==> src/rtl/fetch_stage_if.sv <==
// Instruction-memory request/response bundle for fetch_stage.
// Single outstanding request: imem_req strobes one cycle, imem_ready strobes with the data.
interface fetch_stage_if;
  logic        imem_req;
  logic [31:0] imem_addr;
  logic        imem_ready;
  logic [31:0] imem_rdata;

  modport master (
    output imem_req,
    output imem_addr,
    input  imem_ready,
    input  imem_rdata
  );

  modport slave (
    input  imem_req,
    input  imem_addr,
    output imem_ready,
    output imem_rdata
  );
endinterface

==> src/rtl/fetch_stage.sv <==
// RISC-V IF stage: owns the PC, fetches words over fetch_stage_if, drives the IF/ID register.
// Optional performance counters are enabled by defining FETCH_PERF_CNT_EN.
//
// state   | meaning
// IDLE    | just out of reset, first fetch next cycle
// FETCH   | ready to issue a request at pc_reg
// WAIT    | request outstanding, waiting for imem_ready
// HOLD    | response captured in hold_buf, IF/ID stalled by FetchWrite
// DISCARD | outstanding response is stale after a redirect, drop it
module fetch_stage #(
  parameter logic [31:0] RESET_PC  = 32'h0000_0000,
  parameter logic [31:0] NOP_INSTR = 32'h0000_0013
) (
  input  logic        clk,
  input  logic        rst,
  input  logic        PCWrite,
  input  logic        FetchWrite,
  input  logic        PCSrc,
  input  logic [31:0] pc_branch,
  input  logic        IF_Flush,
  fetch_stage_if.master imem,
  output logic [31:0] instruction,
  output logic [31:0] pc,
  output logic        instr_valid
`ifdef FETCH_PERF_CNT_EN
  ,
  output logic [31:0] perf_fetched,
  output logic [31:0] perf_flushed
`endif
);

  typedef enum logic [2:0] {
    S_IDLE,
    S_FETCH,
    S_WAIT,
    S_HOLD,
    S_DISCARD
  } state_t;

  state_t      state_q, state_d;
  logic [31:0] pc_reg_q, pc_reg_d;
  logic [31:0] hold_q, hold_d;
  logic [31:0] instr_q, if_pc_q;
  logic        valid_q;
  logic        load;
  logic [31:0] load_word;

  always_ff @(posedge clk or negedge rst) begin
    if (!rst) begin
      state_q  <= S_IDLE;
      pc_reg_q <= RESET_PC;
      hold_q   <= 32'h0;
    end else begin
      state_q  <= state_d;
      pc_reg_q <= pc_reg_d;
      hold_q   <= hold_d;
    end
  end

  // A request is never issued alongside a redirect: the FSM leaves for FETCH
  // and would lose track of a response to the old address.
  always_comb begin
    state_d       = state_q;
    pc_reg_d      = pc_reg_q;
    hold_d        = hold_q;
    load          = 1'b0;
    load_word     = imem.imem_rdata;
    imem.imem_req = 1'b0;
    if (PCSrc) begin
      pc_reg_d = pc_branch;
      state_d  = (state_q == S_WAIT && !imem.imem_ready) ? S_DISCARD : S_FETCH;
    end else begin
      case (state_q)
        S_IDLE: state_d = S_FETCH;
        S_FETCH: begin
          if (PCWrite) begin
            imem.imem_req = 1'b1;
            state_d       = S_WAIT;
          end
        end
        S_WAIT: begin
          if (imem.imem_ready) begin
            if (FetchWrite) begin
              load     = 1'b1;
              pc_reg_d = pc_reg_q + 32'd4;
              state_d  = S_FETCH;
            end else begin
              hold_d  = imem.imem_rdata;
              state_d = S_HOLD;
            end
          end
        end
        S_HOLD: begin
          if (FetchWrite) begin
            load      = 1'b1;
            load_word = hold_q;
            pc_reg_d  = pc_reg_q + 32'd4;
            state_d   = S_FETCH;
          end
        end
        S_DISCARD: begin
          if (imem.imem_ready) state_d = S_FETCH;
        end
        default: state_d = S_IDLE;
      endcase
    end
  end

  assign imem.imem_addr = pc_reg_q;

  // Flush wins over a same-cycle load.
  always_ff @(posedge clk or negedge rst) begin
    if (!rst) begin
      instr_q <= NOP_INSTR;
      if_pc_q <= RESET_PC;
      valid_q <= 1'b0;
    end else if (IF_Flush) begin
      instr_q <= NOP_INSTR;
      if_pc_q <= pc_reg_q;
      valid_q <= 1'b0;
    end else if (load) begin
      instr_q <= load_word;
      if_pc_q <= pc_reg_q;
      valid_q <= 1'b1;
    end
  end

  assign instruction = instr_q;
  assign pc          = if_pc_q;
  assign instr_valid = valid_q;

`ifdef FETCH_PERF_CNT_EN
  logic [31:0] fetched_q, flushed_q;

  always_ff @(posedge clk or negedge rst) begin
    if (!rst) begin
      fetched_q <= 32'h0;
      flushed_q <= 32'h0;
    end else begin
      if (load && !IF_Flush) fetched_q <= fetched_q + 32'd1;
      if (IF_Flush)          flushed_q <= flushed_q + 32'd1;
    end
  end

  assign perf_fetched = fetched_q;
  assign perf_flushed = flushed_q;
`endif

endmodule

==> src/flat_wrapper.sv <==
// flat-port wrapper written by rule: the top's interface ports become plain ports
module fetch_stage_flat 
#(
  parameter logic [31:0] RESET_PC  = 32'h0000_0000,
  parameter logic [31:0] NOP_INSTR = 32'h0000_0013
)
  (clk, rst, PCWrite, FetchWrite, PCSrc, pc_branch, IF_Flush, instruction, pc, instr_valid, imem_imem_req, imem_imem_addr, imem_imem_ready, imem_imem_rdata);
  fetch_stage_if imem_i ();
  input  logic clk;
  input  logic rst;
  input  logic PCWrite;
  input  logic FetchWrite;
  input  logic PCSrc;
  input  logic [31:0] pc_branch;
  input  logic IF_Flush;
  output logic [31:0] instruction;
  output logic [31:0] pc;
  output logic instr_valid;
  output wire logic [$bits(imem_i.imem_req)-1:0] imem_imem_req;
  output wire logic [$bits(imem_i.imem_addr)-1:0] imem_imem_addr;
  input wire logic [$bits(imem_i.imem_ready)-1:0] imem_imem_ready;
  input wire logic [$bits(imem_i.imem_rdata)-1:0] imem_imem_rdata;
  assign imem_imem_req = imem_i.imem_req;
  assign imem_imem_addr = imem_i.imem_addr;
  assign imem_i.imem_ready = imem_imem_ready;
  assign imem_i.imem_rdata = imem_imem_rdata;
  fetch_stage #(.RESET_PC(RESET_PC), .NOP_INSTR(NOP_INSTR)) u_core (.clk(clk), .rst(rst), .PCWrite(PCWrite), .FetchWrite(FetchWrite), .PCSrc(PCSrc), .pc_branch(pc_branch), .IF_Flush(IF_Flush), .imem(imem_i), .instruction(instruction), .pc(pc), .instr_valid(instr_valid));
endmodule
==> config.mk <==
export PLATFORM = ihp-sg13g2
export DESIGN_NAME = fetch_stage_flat
export DESIGN_NICKNAME = d
export VERILOG_FILES = /design/src/rtl/fetch_stage_if.sv /design/src/rtl/fetch_stage.sv /design/src/flat_wrapper.sv
export SDC_FILE = /design/constraint.sdc
export NUM_CORES = 1
export LEC_CHECK = 0
export ABC_AREA = 1
export BUFFER_PORTS_ARGS = -buffer_cell sg13g2_buf_4
export CAP_MARGIN = 20
export CORE_MARGIN = 18
export CORE_UTILIZATION = 30
export DETAILED_ROUTE_END_ITERATION = 10
export SYNTH_ARGS = -nofsm -noshare
export SYNTH_HDL_FRONTEND = slang
export SYNTH_SLANG_ARGS = --single-unit
export TNS_END_PERCENT = 30
==> constraint.sdc <==
create_clock -name clk -period 2.45 [get_ports clk]
set_clock_uncertainty 0.1 [all_clocks]
set_input_delay 0.3675 -clock clk [delete_from_list [all_inputs] [get_ports clk]]
set_output_delay 0.3675 -clock clk [all_outputs]
set_load 0.005 [all_outputs]
==> results of run 1 <==
-- power by group through the flow --
| stage | clock [mW] | sequential, mW | combinational (mW) |
|---|---|---|---|
| 6_report | 2.72 | 4.18 | 1.68 |
| 5_1_grt | 2.86 | 4.25 | 1.87 |
| 4_1_cts | 2.75 | 4.18 | 1.71 |
| 3_5_place_dp | 0 | 4.20 | 1.70 |
| 3_3_place_gp | 0 | 4.19 | 1.68 |
| 2_1_floorplan | 0 | 4.11 | 0.777 |
-- area by class of cell --
class                           instances  share of cell area
Clock buffer                           49              0.0933
Clock inverter                          4             0.00135
Inverter                               83              0.0287
Multi-Input combinational cell        465               0.277
Sequential cell                       132               0.402
Timing Repair Buffer                  268               0.198
-- logic make-up (layout without fill, tap and decap cells) --
group | count (synthesis) | in the layout | synth area share
compound gates | 224 | 224 | 0.177
xor+xnor | 9 | 9 | 0.0111
buf+inv | 129 | 404 | 0.0723
flops | 132 | 132 | 0.549
mux | 36 | 36 | 0.0554
simple gates | 196 | 196 | 0.136
-- metrics by stage --
step | hold WS [ns] | util
3_3_place_gp | 0.174 | 0.375
6_report | 0.0377 | 0.415
3_5_place_dp | 0.181 | 0.375
2_1_floorplan | 0.166 | -
5_1_grt | 0.00211 | 0.415
4_1_cts | 0.0131 | 0.414
-- cells in the final DEF, fill, tap and decap left out, drive strengths merged --
cell type / instances
nor2b: 4
dfrbpq: 132
a22oi: 8
or2: 1
nand3: 35
inv: 87
nand4: 3
nor4: 1
xnor2: 9
nor2: 60
mux2: 36
and2: 1
nor3: 10
nand2b: 9
buf: 317
nand2: 72
a21o: 11
o21ai: 122
a21oi: 83
-- critical path: stages, from the launching register on --
cell and delay (ns):
dfrbpq_2 0.19, nand2_2 0.07, nor3_2 0.11, nand4_1 0.17
nor3_2 0.11, nand4_1 0.16, nor3_2 0.14, nand4_1 0.16
nor3_2 0.12, nand3_1 0.18, nor3_2 0.11, nand3_1 0.16
nor3_2 0.15, nand2_1 0.07, nand2_1 0.04, nand3_1 0.07
nand2_1 0.05, nand2_2 0.04
-- layer usage --
metal / routed length, um / GRT usage / up-vias
Metal2: 12900 / 0.144 / 2508
Metal4: 170 / 0 / 0
Metal5: 0 / 0 / -
Metal1: - / - / 3082
Metal3: 13500 / 0.118 / 39
-- worst min path at each step --
stage	from	to	slack [ns]	depth (start not counted)
6_report	IF_Flush	u_core.instr_valid	0.04	2
3_3_place_gp	u_core.hold_q[1]	u_core.hold_q[1]	0.17	2
4_1_cts	IF_Flush	u_core.instr_valid	0.01	2
2_1_floorplan	u_core.hold_q[0]	u_core.hold_q[0]	0.17	2
3_5_place_dp	u_core.hold_q[1]	u_core.hold_q[1]	0.18	2
5_1_grt	IF_Flush	u_core.instr_valid	0.002	2
-- synthesized netlist by cell type --
library cell / count
inv_1: 80
nand4_1: 3
dfrbpq_1: 132
buf_2: 1
or2_2: 1
nand2_1: 70
nor2_1: 60
a22oi_1: 8
nand2_2: 2
mux2_1: 36
nand2b_1: 9
nor3_2: 6
o21ai_1: 122
nand3_1: 35
nor4_1: 1
inv_4: 1
buf_1: 41
a21oi_1: 83
inv_2: 2
buf_8: 3
buf_4: 1
nor3_1: 4
a21o_1: 11
xnor2_1: 9
and2_1: 1
nor2b_1: 4
-- what timing repair did --
item | in CTS | in global routing
setup buffers | 0 | 1
hold endpoints to repair | 0 | 0
resized for setup | 0 | 4
endpoints found under the setup margin | 0 | 6
==> impl_metrics.csv, run 1 <==
group,metric,value,unit
status,status,"finished with violations",
status,violations,"fanout limit",
run,maxCapViolCount,0,
synthesis,syn_area,0.0118,mm^2
sta,fmax,428,MHz
power,p_int,6.70,mW
cells_and_area,diodes,0,
floorplanning,nWellTaps,0,
cells_and_area,nets,1070,
cells_and_area,multi_input_area,0.00447,mm^2
critical_path,timing.critical_path.from,"u_core.imem.imem_addr[3]",
floorplanning,core_area,0.0389,mm^2
place,port_buffers,168,
critical_path,path_max_fanout,4,
floorplanning,num_rows,52,
grt,grt_usage,0.0651,
critical_path,reg2regPathDepth,17,
clock_network,clockBufferDepth,3,
sta,drv_slew,0,
sta,fin_crit,2.34,ns
cells_and_area,layoutNonFillerInstCount,1001,
floorplanning,pin_count,169,
critical_path,path_class,"flop to flop",
place,dp_hpwl,21500,um
synthesis,yosys.area.top_type_share,0.549,
synthesis,yosys-top-cells-area,"dfrbpq_1 (55%), o21ai_1 (9.4%), a21oi_1 (6.4%), mux2_1 (5.5%), nand2_1 (4.3%)",
synthesis,synthCells,726,
critical_path,critPathArrivalTime,2.48,ns
synthesis,ys.warnings.count,1,
power,p_leak,1550,nW
synthesis,yosysSeqAreaShare,0.549,
synthesis,synth.net_count,797,
power,p_seq_frac,0.488,
drt,vias,5629,
clock_network,cts_buffers,49,
sta,fin_setup_tns,0,ns
clock_network,cts-root-buf,"buf_8",
critical_path,crit_path_start_kind,"flop",
drt,routedWlPerCell,26.5,um
clock_network,clk_latency,0.37,ns
power,switchingPower,1.88,mW
power,pwr-share-clk,0.317,
sta,grt_setup_unrepaired,"yes",
power,ir_worst_vdd,0.00705,V
critical_path,reg2reg_from,"u_core.imem.imem_addr[3]",
drt,initialDrtViolationCount,214,
synthesis,syn_avg_cell_area,16.2,um^2
cells_and_area,drive_above_1_share,0.244,
critical_path,r2r-end,"u_core.imem.imem_addr[31]",
floorplanning,die-area,0.0549,mm^2
place,gp_congestion,0.560,
cells_and_area,nFillCells,2371,
floorplanning,start_util,0.303,
power,p_comb_frac,0.195,
sta,hold_viol,0,
sta,slew_headroom,0.831,
sta,setup_viol_count_final,0,
worst_hold_path,hold_path_class,"input pin to flop",
critical_path,r2r_setup_slack,0.11,ns
clock_network,cts_tree,"done",
critical_path,crit_end,"u_core.imem.imem_addr[31]",
drt,wl,26500,um
synthesis,synthDistinctLibCells,26,
clock_network,htreeDepth,5,
grt,grt_pass1_wl,41200,um
sta,drv_fanout,1,
drt,ant_nets,0,
synthesis,yosys.area.top_type,"dfrbpq_1",
clock_network,cts_hold_buf,0,
grt,antenna_found_initial,0,
floorplanning,die_width,234,um
power,p_sw_frac,0.219,
drt,drc,0,
cells_and_area,fin_area,0.0161,mm^2
sta,period_share,0.954,
grt,grt_overflow,0,
critical_path,crit_required,2.59,ns
grt,grt_max_degree,17,
synthesis,ys_seq_elements,132,
clock_network,clk_pin_slew,0.03,ns
drt,vias_per_cell,5.62,
place,pre_cts_ws,0.0817,ns
sta,finalWorstSetupSlack,0.111,ns
floorplanning,die_h,234,um
power,p_per_area,532,mW/mm^2
sta,worst_pin_slew,0.425,ns
cells_and_area,regArea,0.00647,mm^2
power,p_total,8.58,mW
clock_network,cts.sinks,132,
cells_and_area,syn_to_final_growth,36.7,%
place,placed_cells,947,
place,dpl_cell_area,0.0146,mm^2
drt,dr.pass1.iters,4,
grt,grt_pass1_vias,6073,
critical_path,critical_path.endpoint_type,"flop",
Note: power is estimated with default switching activity, not from simulation.
==> run 2, diff against run 1 <==
BUFFER_PORTS_ARGS = -buffer_cell sg13g2_buf_2   (was -buffer_cell sg13g2_buf_4)
PLACE_DENSITY_LB_ADDON = 0.1   (was default)
==> run 2 against run 1 <==
The flow still finishes with violations (fanout limit). Core utilization fell by 2.2 points. Highest routed layer unchanged. Largest cell class unchanged. Sequential cell count is the same. Sequential power fell by 1%. First-iteration DRC count is 1.9% higher. Global-route usage increased by 0.19 points. Worst hold slack improved by 0.030 ns. Routed wire length grew 3.0%. Critical path depth increased by 2. Final cell count up 0.60%. Non-clock buffer count increased by 6.
==> impl_metrics.csv, run 2 (same netlist as run 1, synthesis figures left out) <==
group,metric,value,unit
floorplanning,die-area,0.0549,mm^2
floorplanning,num_rows,52,
clock_network,clk_latency,0.38,ns
status,violations,"fanout limit",
sta,worst_pin_slew,0.480,ns
worst_hold_path,hold_path_class,"input pin to flop",
power,p_sw_frac,0.222,
clock_network,cts_tree,"done",
cells_and_area,syn_to_final_growth,29.4,%
floorplanning,start_util,0.303,
grt,grt_overflow,0,
critical_path,crit_path_start_kind,"flop",
critical_path,reg2regPathDepth,19,
place,gp_congestion,0.532,
power,p_int,6.48,mW
grt,grt_pass1_wl,42100,um
critical_path,r2r-end,"u_core.imem.imem_addr[31]",
critical_path,cp_cell_sequence,"nand2_2 -> nor3_2 -> nand4_1 -> buf_2 -> nor3_2 -> nand4_1 -> buf_2 -> nor3_2 -> nand4_1 -> nor3_2 -> nand3_1 -> nor3_2 -> nand3_1 -> nor3_2 -> nand2_1 -> nand2_1 -> nand3_1 -> nand2_1 -> nand2_2",
power,pwr-share-clk,0.329,
drt,initialDrtViolationCount,218,
floorplanning,die_h,234,um
drt,drc,0,
power,p_comb_frac,0.174,
floorplanning,pin_count,169,
sta,setup_viol_count_final,0,
floorplanning,nWellTaps,0,
critical_path,reg2reg_from,"u_core.imem.imem_addr[3]",
sta,grt_setup_unrepaired,"yes",
run,maxCapViolCount,0,
drt,routedWlPerCell,27.1,um
critical_path,crit_end,"u_core.imem.imem_addr[31]",
sta,fmax,433,MHz
sta,slew_headroom,0.809,
critical_path,cp_slowest_cell,"dfrbpq_2",
drt,dr.pass1.iters,4,
clock_network,cts-root-buf,"buf_8",
power,ir_worst_vdd,0.0217,V
sta,hold_viol,0,
drt,vias_per_cell,5.54,
critical_path,critPathArrivalTime,2.46,ns
grt,grt_usage,0.0670,
sta,whs,0.0672,ns
critical_path,cpMostUsedCell,"nor3_2",
floorplanning,die_width,234,um
critical_path,r2r_setup_slack,0.14,ns
clock_network,cts_buffers,49,
cells_and_area,diodes,0,
critical_path,max_stage_delay,0.19,ns
cells_and_area,nets,1076,
floorplanning,core_area,0.0389,mm^2
power,switchingPower,1.84,mW
sta,fin_setup_tns,0,ns
cells_and_area,utilization,0.392,
drt,wl,27300,um
clock_network,cts.sinks,132,
critical_path,path_class,"flop to flop",
cells_and_area,final_common_cell,"buf_2",
place,port_buffers,168,
grt,grt_pass1_vias,6202,
cells_and_area,mostFrequentLayoutCells,"buf_2 (175), dfrbpq_1 (129), o21ai_1 (122), buf_1 (97), inv_1 (84)",
status,status,"finished with violations",
sta,period_share,0.943,
clock_network,htreeDepth,5,
sta,drv_slew,0,
grt,grt_max_degree,17,
power,p_leak,1560,nW
drt,vias,5575,
cells_and_area,drive_above_1_share,0.238,
drt,ant_nets,0,
critical_path,path_max_fanout,4,
grt,antenna_found_initial,0,
sta,fin_crit,2.31,ns
critical_path,critical_path.endpoint_type,"flop",
clock_network,clockBufferDepth,3,
power,p_per_area,546,mW/mm^2
critical_path,timing.critical_path.from,"u_core.imem.imem_addr[3]",
sta,drv_fanout,1,
power,p_seq_frac,0.498,
critical_path,crit_required,2.60,ns
place,dp_hpwl,21700,um
clock_network,clk_pin_slew,0.03,ns
worst_hold_path,hold_depth,3,
-- run 2: cell count changes in the layout (fill, tap and decap cells not counted) --
cell | previous run | this run
buf_4 | 168 | 1
buf_2 | 11 | 175
buf_1 | 89 | 97
dlygate4sd3_1 | 0 | 1
inv_1 | 83 | 84
inv_2 | 3 | 2
-- run 2: metal layers --
metal	track usage	wire [um]	up-vias
Metal5	0	0	-
Metal3	0.115	12900	34
Metal4	0	162	0
Metal1	-	-	3105
Metal2	0.157	14200	2436
-- run 2: critical path: cells and delay by family (launching register included) --
kind | cells | cell delay, ns
buffers and inverters | 2 | 0.22
and+or+nand+nor | 17 | 1.66
DFF | 1 | 0.19
-- run 2: how the worst min path moves through the flow --
stage | start | endpoint | slack [ns]
finish | pc_branch[1] | u_core.imem.imem_addr[1] | 0.07
global route | PCSrc | u_core.state_q[2] | 0.06
CTS | IF_Flush | u_core.instr_valid | 0.003
detailed placement | u_core.hold_q[0] | u_core.hold_q[0] | 0.18
global placement | u_core.hold_q[0] | u_core.hold_q[0] | 0.18
floorplan | u_core.hold_q[0] | u_core.hold_q[0] | 0.17
-- run 2: stage by stage --
| stage | std cells | area (um^2) | setup WS [ns] | power, mW |
|---|---|---|---|---|
| 2_1_floorplan | 726 | 11800 | -0.0238 | 4.88 |
| 3_3_place_gp | 951 | 13700 | 0.0938 | 5.65 |
| 3_5_place_dp | 951 | 13700 | 0.0639 | 5.64 |
| 4_1_cts | 1004 | 15200 | 0.0727 | 8.40 |
| 5_1_grt | 1007 | 15300 | -0.162 | 8.75 |
| 6_report | 1007 | 15300 | 0.139 | 8.32 |
-- run 2: power by group through the flow --
stage	clock network [mW]	logic (mW)	registers, mW
4_1_cts	2.77	1.48	4.15
3_3_place_gp	0	1.49	4.16
2_1_floorplan	0	0.777	4.11
3_5_place_dp	0	1.48	4.16
6_report	2.74	1.45	4.14
5_1_grt	2.89	1.65	4.21
-- run 2: cell type report --
| type | instances | area [um^2] |
|---|---|---|
| inverter | 83 | 461 |
| multi-input combinational | 465 | 4470 |
| clock buffer | 49 | 1500 |
| sequential | 132 | 6470 |
| fill | 2491 | 23600 |
| clock inverter | 4 | 21.8 |
| timing repair buffer | 274 | 2320 |
-- run 2: what timing repair did --
action,in CTS,in global routing
hold endpoints to repair,0,1
resized for setup,0,3
hold buffers,0,1
endpoints found under the setup margin,0,6
setup buffers,0,2
==> run 3, diff against run 2 <==
BUFFER_PORTS_ARGS = default   (was -buffer_cell sg13g2_buf_2)
DONT_BUFFER_PORTS = 1   (was default)
==> run 3 against run 2 <==
Largest power group unchanged. Via count shrank 7.6%. Clock-buffer cell count is the same. Global-route usage fell by 0.20 points. Non-clock buffer count down 177. Worst hold slack lost 0.059 ns. Core utilization fell by 3.6 points. Power decreased by 3.6%. Clock power about the same. Die area unchanged. The flow still finishes with violations (fanout limit). Critical path depth fell by 1. Highest routed layer unchanged.
==> impl_metrics.csv, run 3 (same netlist as run 1, synthesis figures left out) <==
group,metric,value,unit
grt,grt_max_degree,133,
critical_path,path_max_fanout,4,
cells_and_area,mostFrequentLayoutCells,"dfrbpq_1 (129), o21ai_1 (122), inv_1 (83), a21oi_1 (83)",
sta,slew_headroom,0.887,
grt,antenna_found_initial,0,
drt,wl,26800,um
drt,vias,5151,
sta,drv_fanout,1,
sta,fin_crit,2.38,ns
sta,setup_viol_count_final,0,
power,p_total,8.02,mW
sta,fin_setup_tns,0,ns
floorplanning,nWellTaps,0,
critical_path,crit_path_start_kind,"flop",
floorplanning,core_area,0.0389,mm^2
cells_and_area,utilization,0.357,
run,maxCapViolCount,0,
sta,period_share,0.970,
grt,grt_usage,0.0650,
clock_network,cts-root-buf,"buf_8",
drt,vias_per_cell,6.21,
power,p_leak,1640,nW
cells_and_area,drive_above_1_share,0.0831,
floorplanning,die_h,234,um
critical_path,path_class,"flop to flop",
sta,fmax,421,MHz
status,violations,"fanout limit",
critical_path,critical_path.endpoint_type,"flop",
critical_path,reg2reg_from,"u_core.imem.imem_addr[4]",
floorplanning,num_rows,52,
grt,grt_overflow,0,
clock_network,cts.sinks,132,
power,p_per_area,579,mW/mm^2
cells_and_area,diodes,0,
clock_network,clk_latency,0.39,ns
worst_hold_path,hold_path_class,"input pin to async pin",
drt,drc,0,
cells_and_area,syn_to_final_growth,17.6,%
critical_path,r2r-end,"u_core.imem.imem_addr[30]",
place,port_buffers,0,
place,dpl_cell_area,0.0119,mm^2
cells_and_area,fin_area,0.0139,mm^2
place,dp_hpwl,19300,um
power,ir_worst_vdd,0.00481,V
status,status,"finished with violations",
grt,grt_pass1_vias,5366,
sta,grt_setup_unrepaired,"yes",
sta,whs,0.00829,ns
floorplanning,start_util,0.303,
cells_and_area,nFillCells,2515,
place,placed_cells,745,
place,gp_congestion,0.525,
place,pre_cts_ws,-0.0299,ns
drt,ant_nets,0,
cells_and_area,nets,899,
critical_path,crit_required,2.62,ns
clock_network,clockBufferDepth,3,
sta,worst_pin_slew,0.284,ns
sta,drv_slew,0,
clock_network,cts_buffers,49,
drt,initialDrtViolationCount,260,
drt,dr.pass1.iters,4,
floorplanning,die-area,0.0549,mm^2
critical_path,reg2regPathDepth,18,
clock_network,cts_tree,"done",
sta,hold_viol,0,
sta,finalWorstSetupSlack,0.0725,ns
clock_network,htreeDepth,5,
clock_network,clk_pin_slew,0.03,ns
cells_and_area,layoutNonFillerInstCount,830,
grt,grt_pass1_wl,40100,um
floorplanning,pin_count,169,
cells_and_area,final_common_cell,"dfrbpq_1",
critical_path,r2r_setup_slack,0.07,ns
drt,routedWlPerCell,32.3,um
floorplanning,die_width,234,um
critical_path,critPathArrivalTime,2.54,ns
[run 3: final cells by class]
class | instances | area, um^2 | area share
timing repair buffer | 97 | 925 | 0.0668
sequential | 132 | 6470 | 0.467
multi-input combinational | 465 | 4470 | 0.322
clock inverter | 4 | 21.8 | 0.00157
clock buffer | 49 | 1500 | 0.109
inverter | 83 | 466 | 0.0336
[run 3: worst max-delay path: stages (launching register included)]
cell and delay (ns):
dfrbpq_2 0.22, inv_4 0.04, nor3_2 0.14, nand4_1 0.14, buf_4 0.12, nor3_2 0.10
nand4_1 0.17, nor3_2 0.12, nand4_1 0.16, nor3_2 0.11, nand3_1 0.12, nor3_2 0.11
nand3_1 0.16, nor3_2 0.15, buf_1 0.11, nand2b_1 0.05, nand3_1 0.04, nand2b_1 0.06
nand2_1 0.03
[run 3: where the power goes]
group | switching, mW | internal, mW | total (mW)
Sequential | 0.391 | 3.86 | 4.25
Combinational | 0.554 | 0.460 | 1.01
Clock | 0.818 | 1.94 | 2.76
[run 3: worst max path at each step]
| stage | start | endpoint | slack (ns) |
|---|---|---|---|
| after CTS | u_core.imem.imem_addr[2] | u_core.imem.imem_addr[31] | 0.04 |
| after floorplan | u_core.imem.imem_addr[4] | u_core.imem.imem_addr[31] | -0.02 |
| after global routing | u_core.imem.imem_addr[4] | u_core.imem.imem_addr[31] | -0.16 |
| final | u_core.imem.imem_addr[4] | u_core.imem.imem_addr[30] | 0.07 |
| after detailed placement | u_core.imem.imem_addr[3] | u_core.imem.imem_addr[31] | -0.03 |
| after global placement | u_core.imem.imem_addr[3] | u_core.imem.imem_addr[31] | -0.009 |
[run 3: per-layer routing]
| layer | vias to the layer above | wire length, um | GRT usage | part of all wire |
|---|---|---|---|---|
| Metal1 | 2740 | - | - | - |
| Metal2 | 2350 | 13700 | 0.153 | 0.51 |
| Metal3 | 61 | 12800 | 0.111 | 0.48 |
| Metal4 | 0 | 282 | 0.0000796 | 0.011 |
| Metal5 | - | 0 | 0 | 0 |
[run 3: repair_timing]
action,in CTS,in global routing
hold endpoints to repair,6,11
hold buffers,8,15
resized for setup,0,5
pin swaps,0,1
endpoints found under the setup margin,3,8
setup buffers,1,8
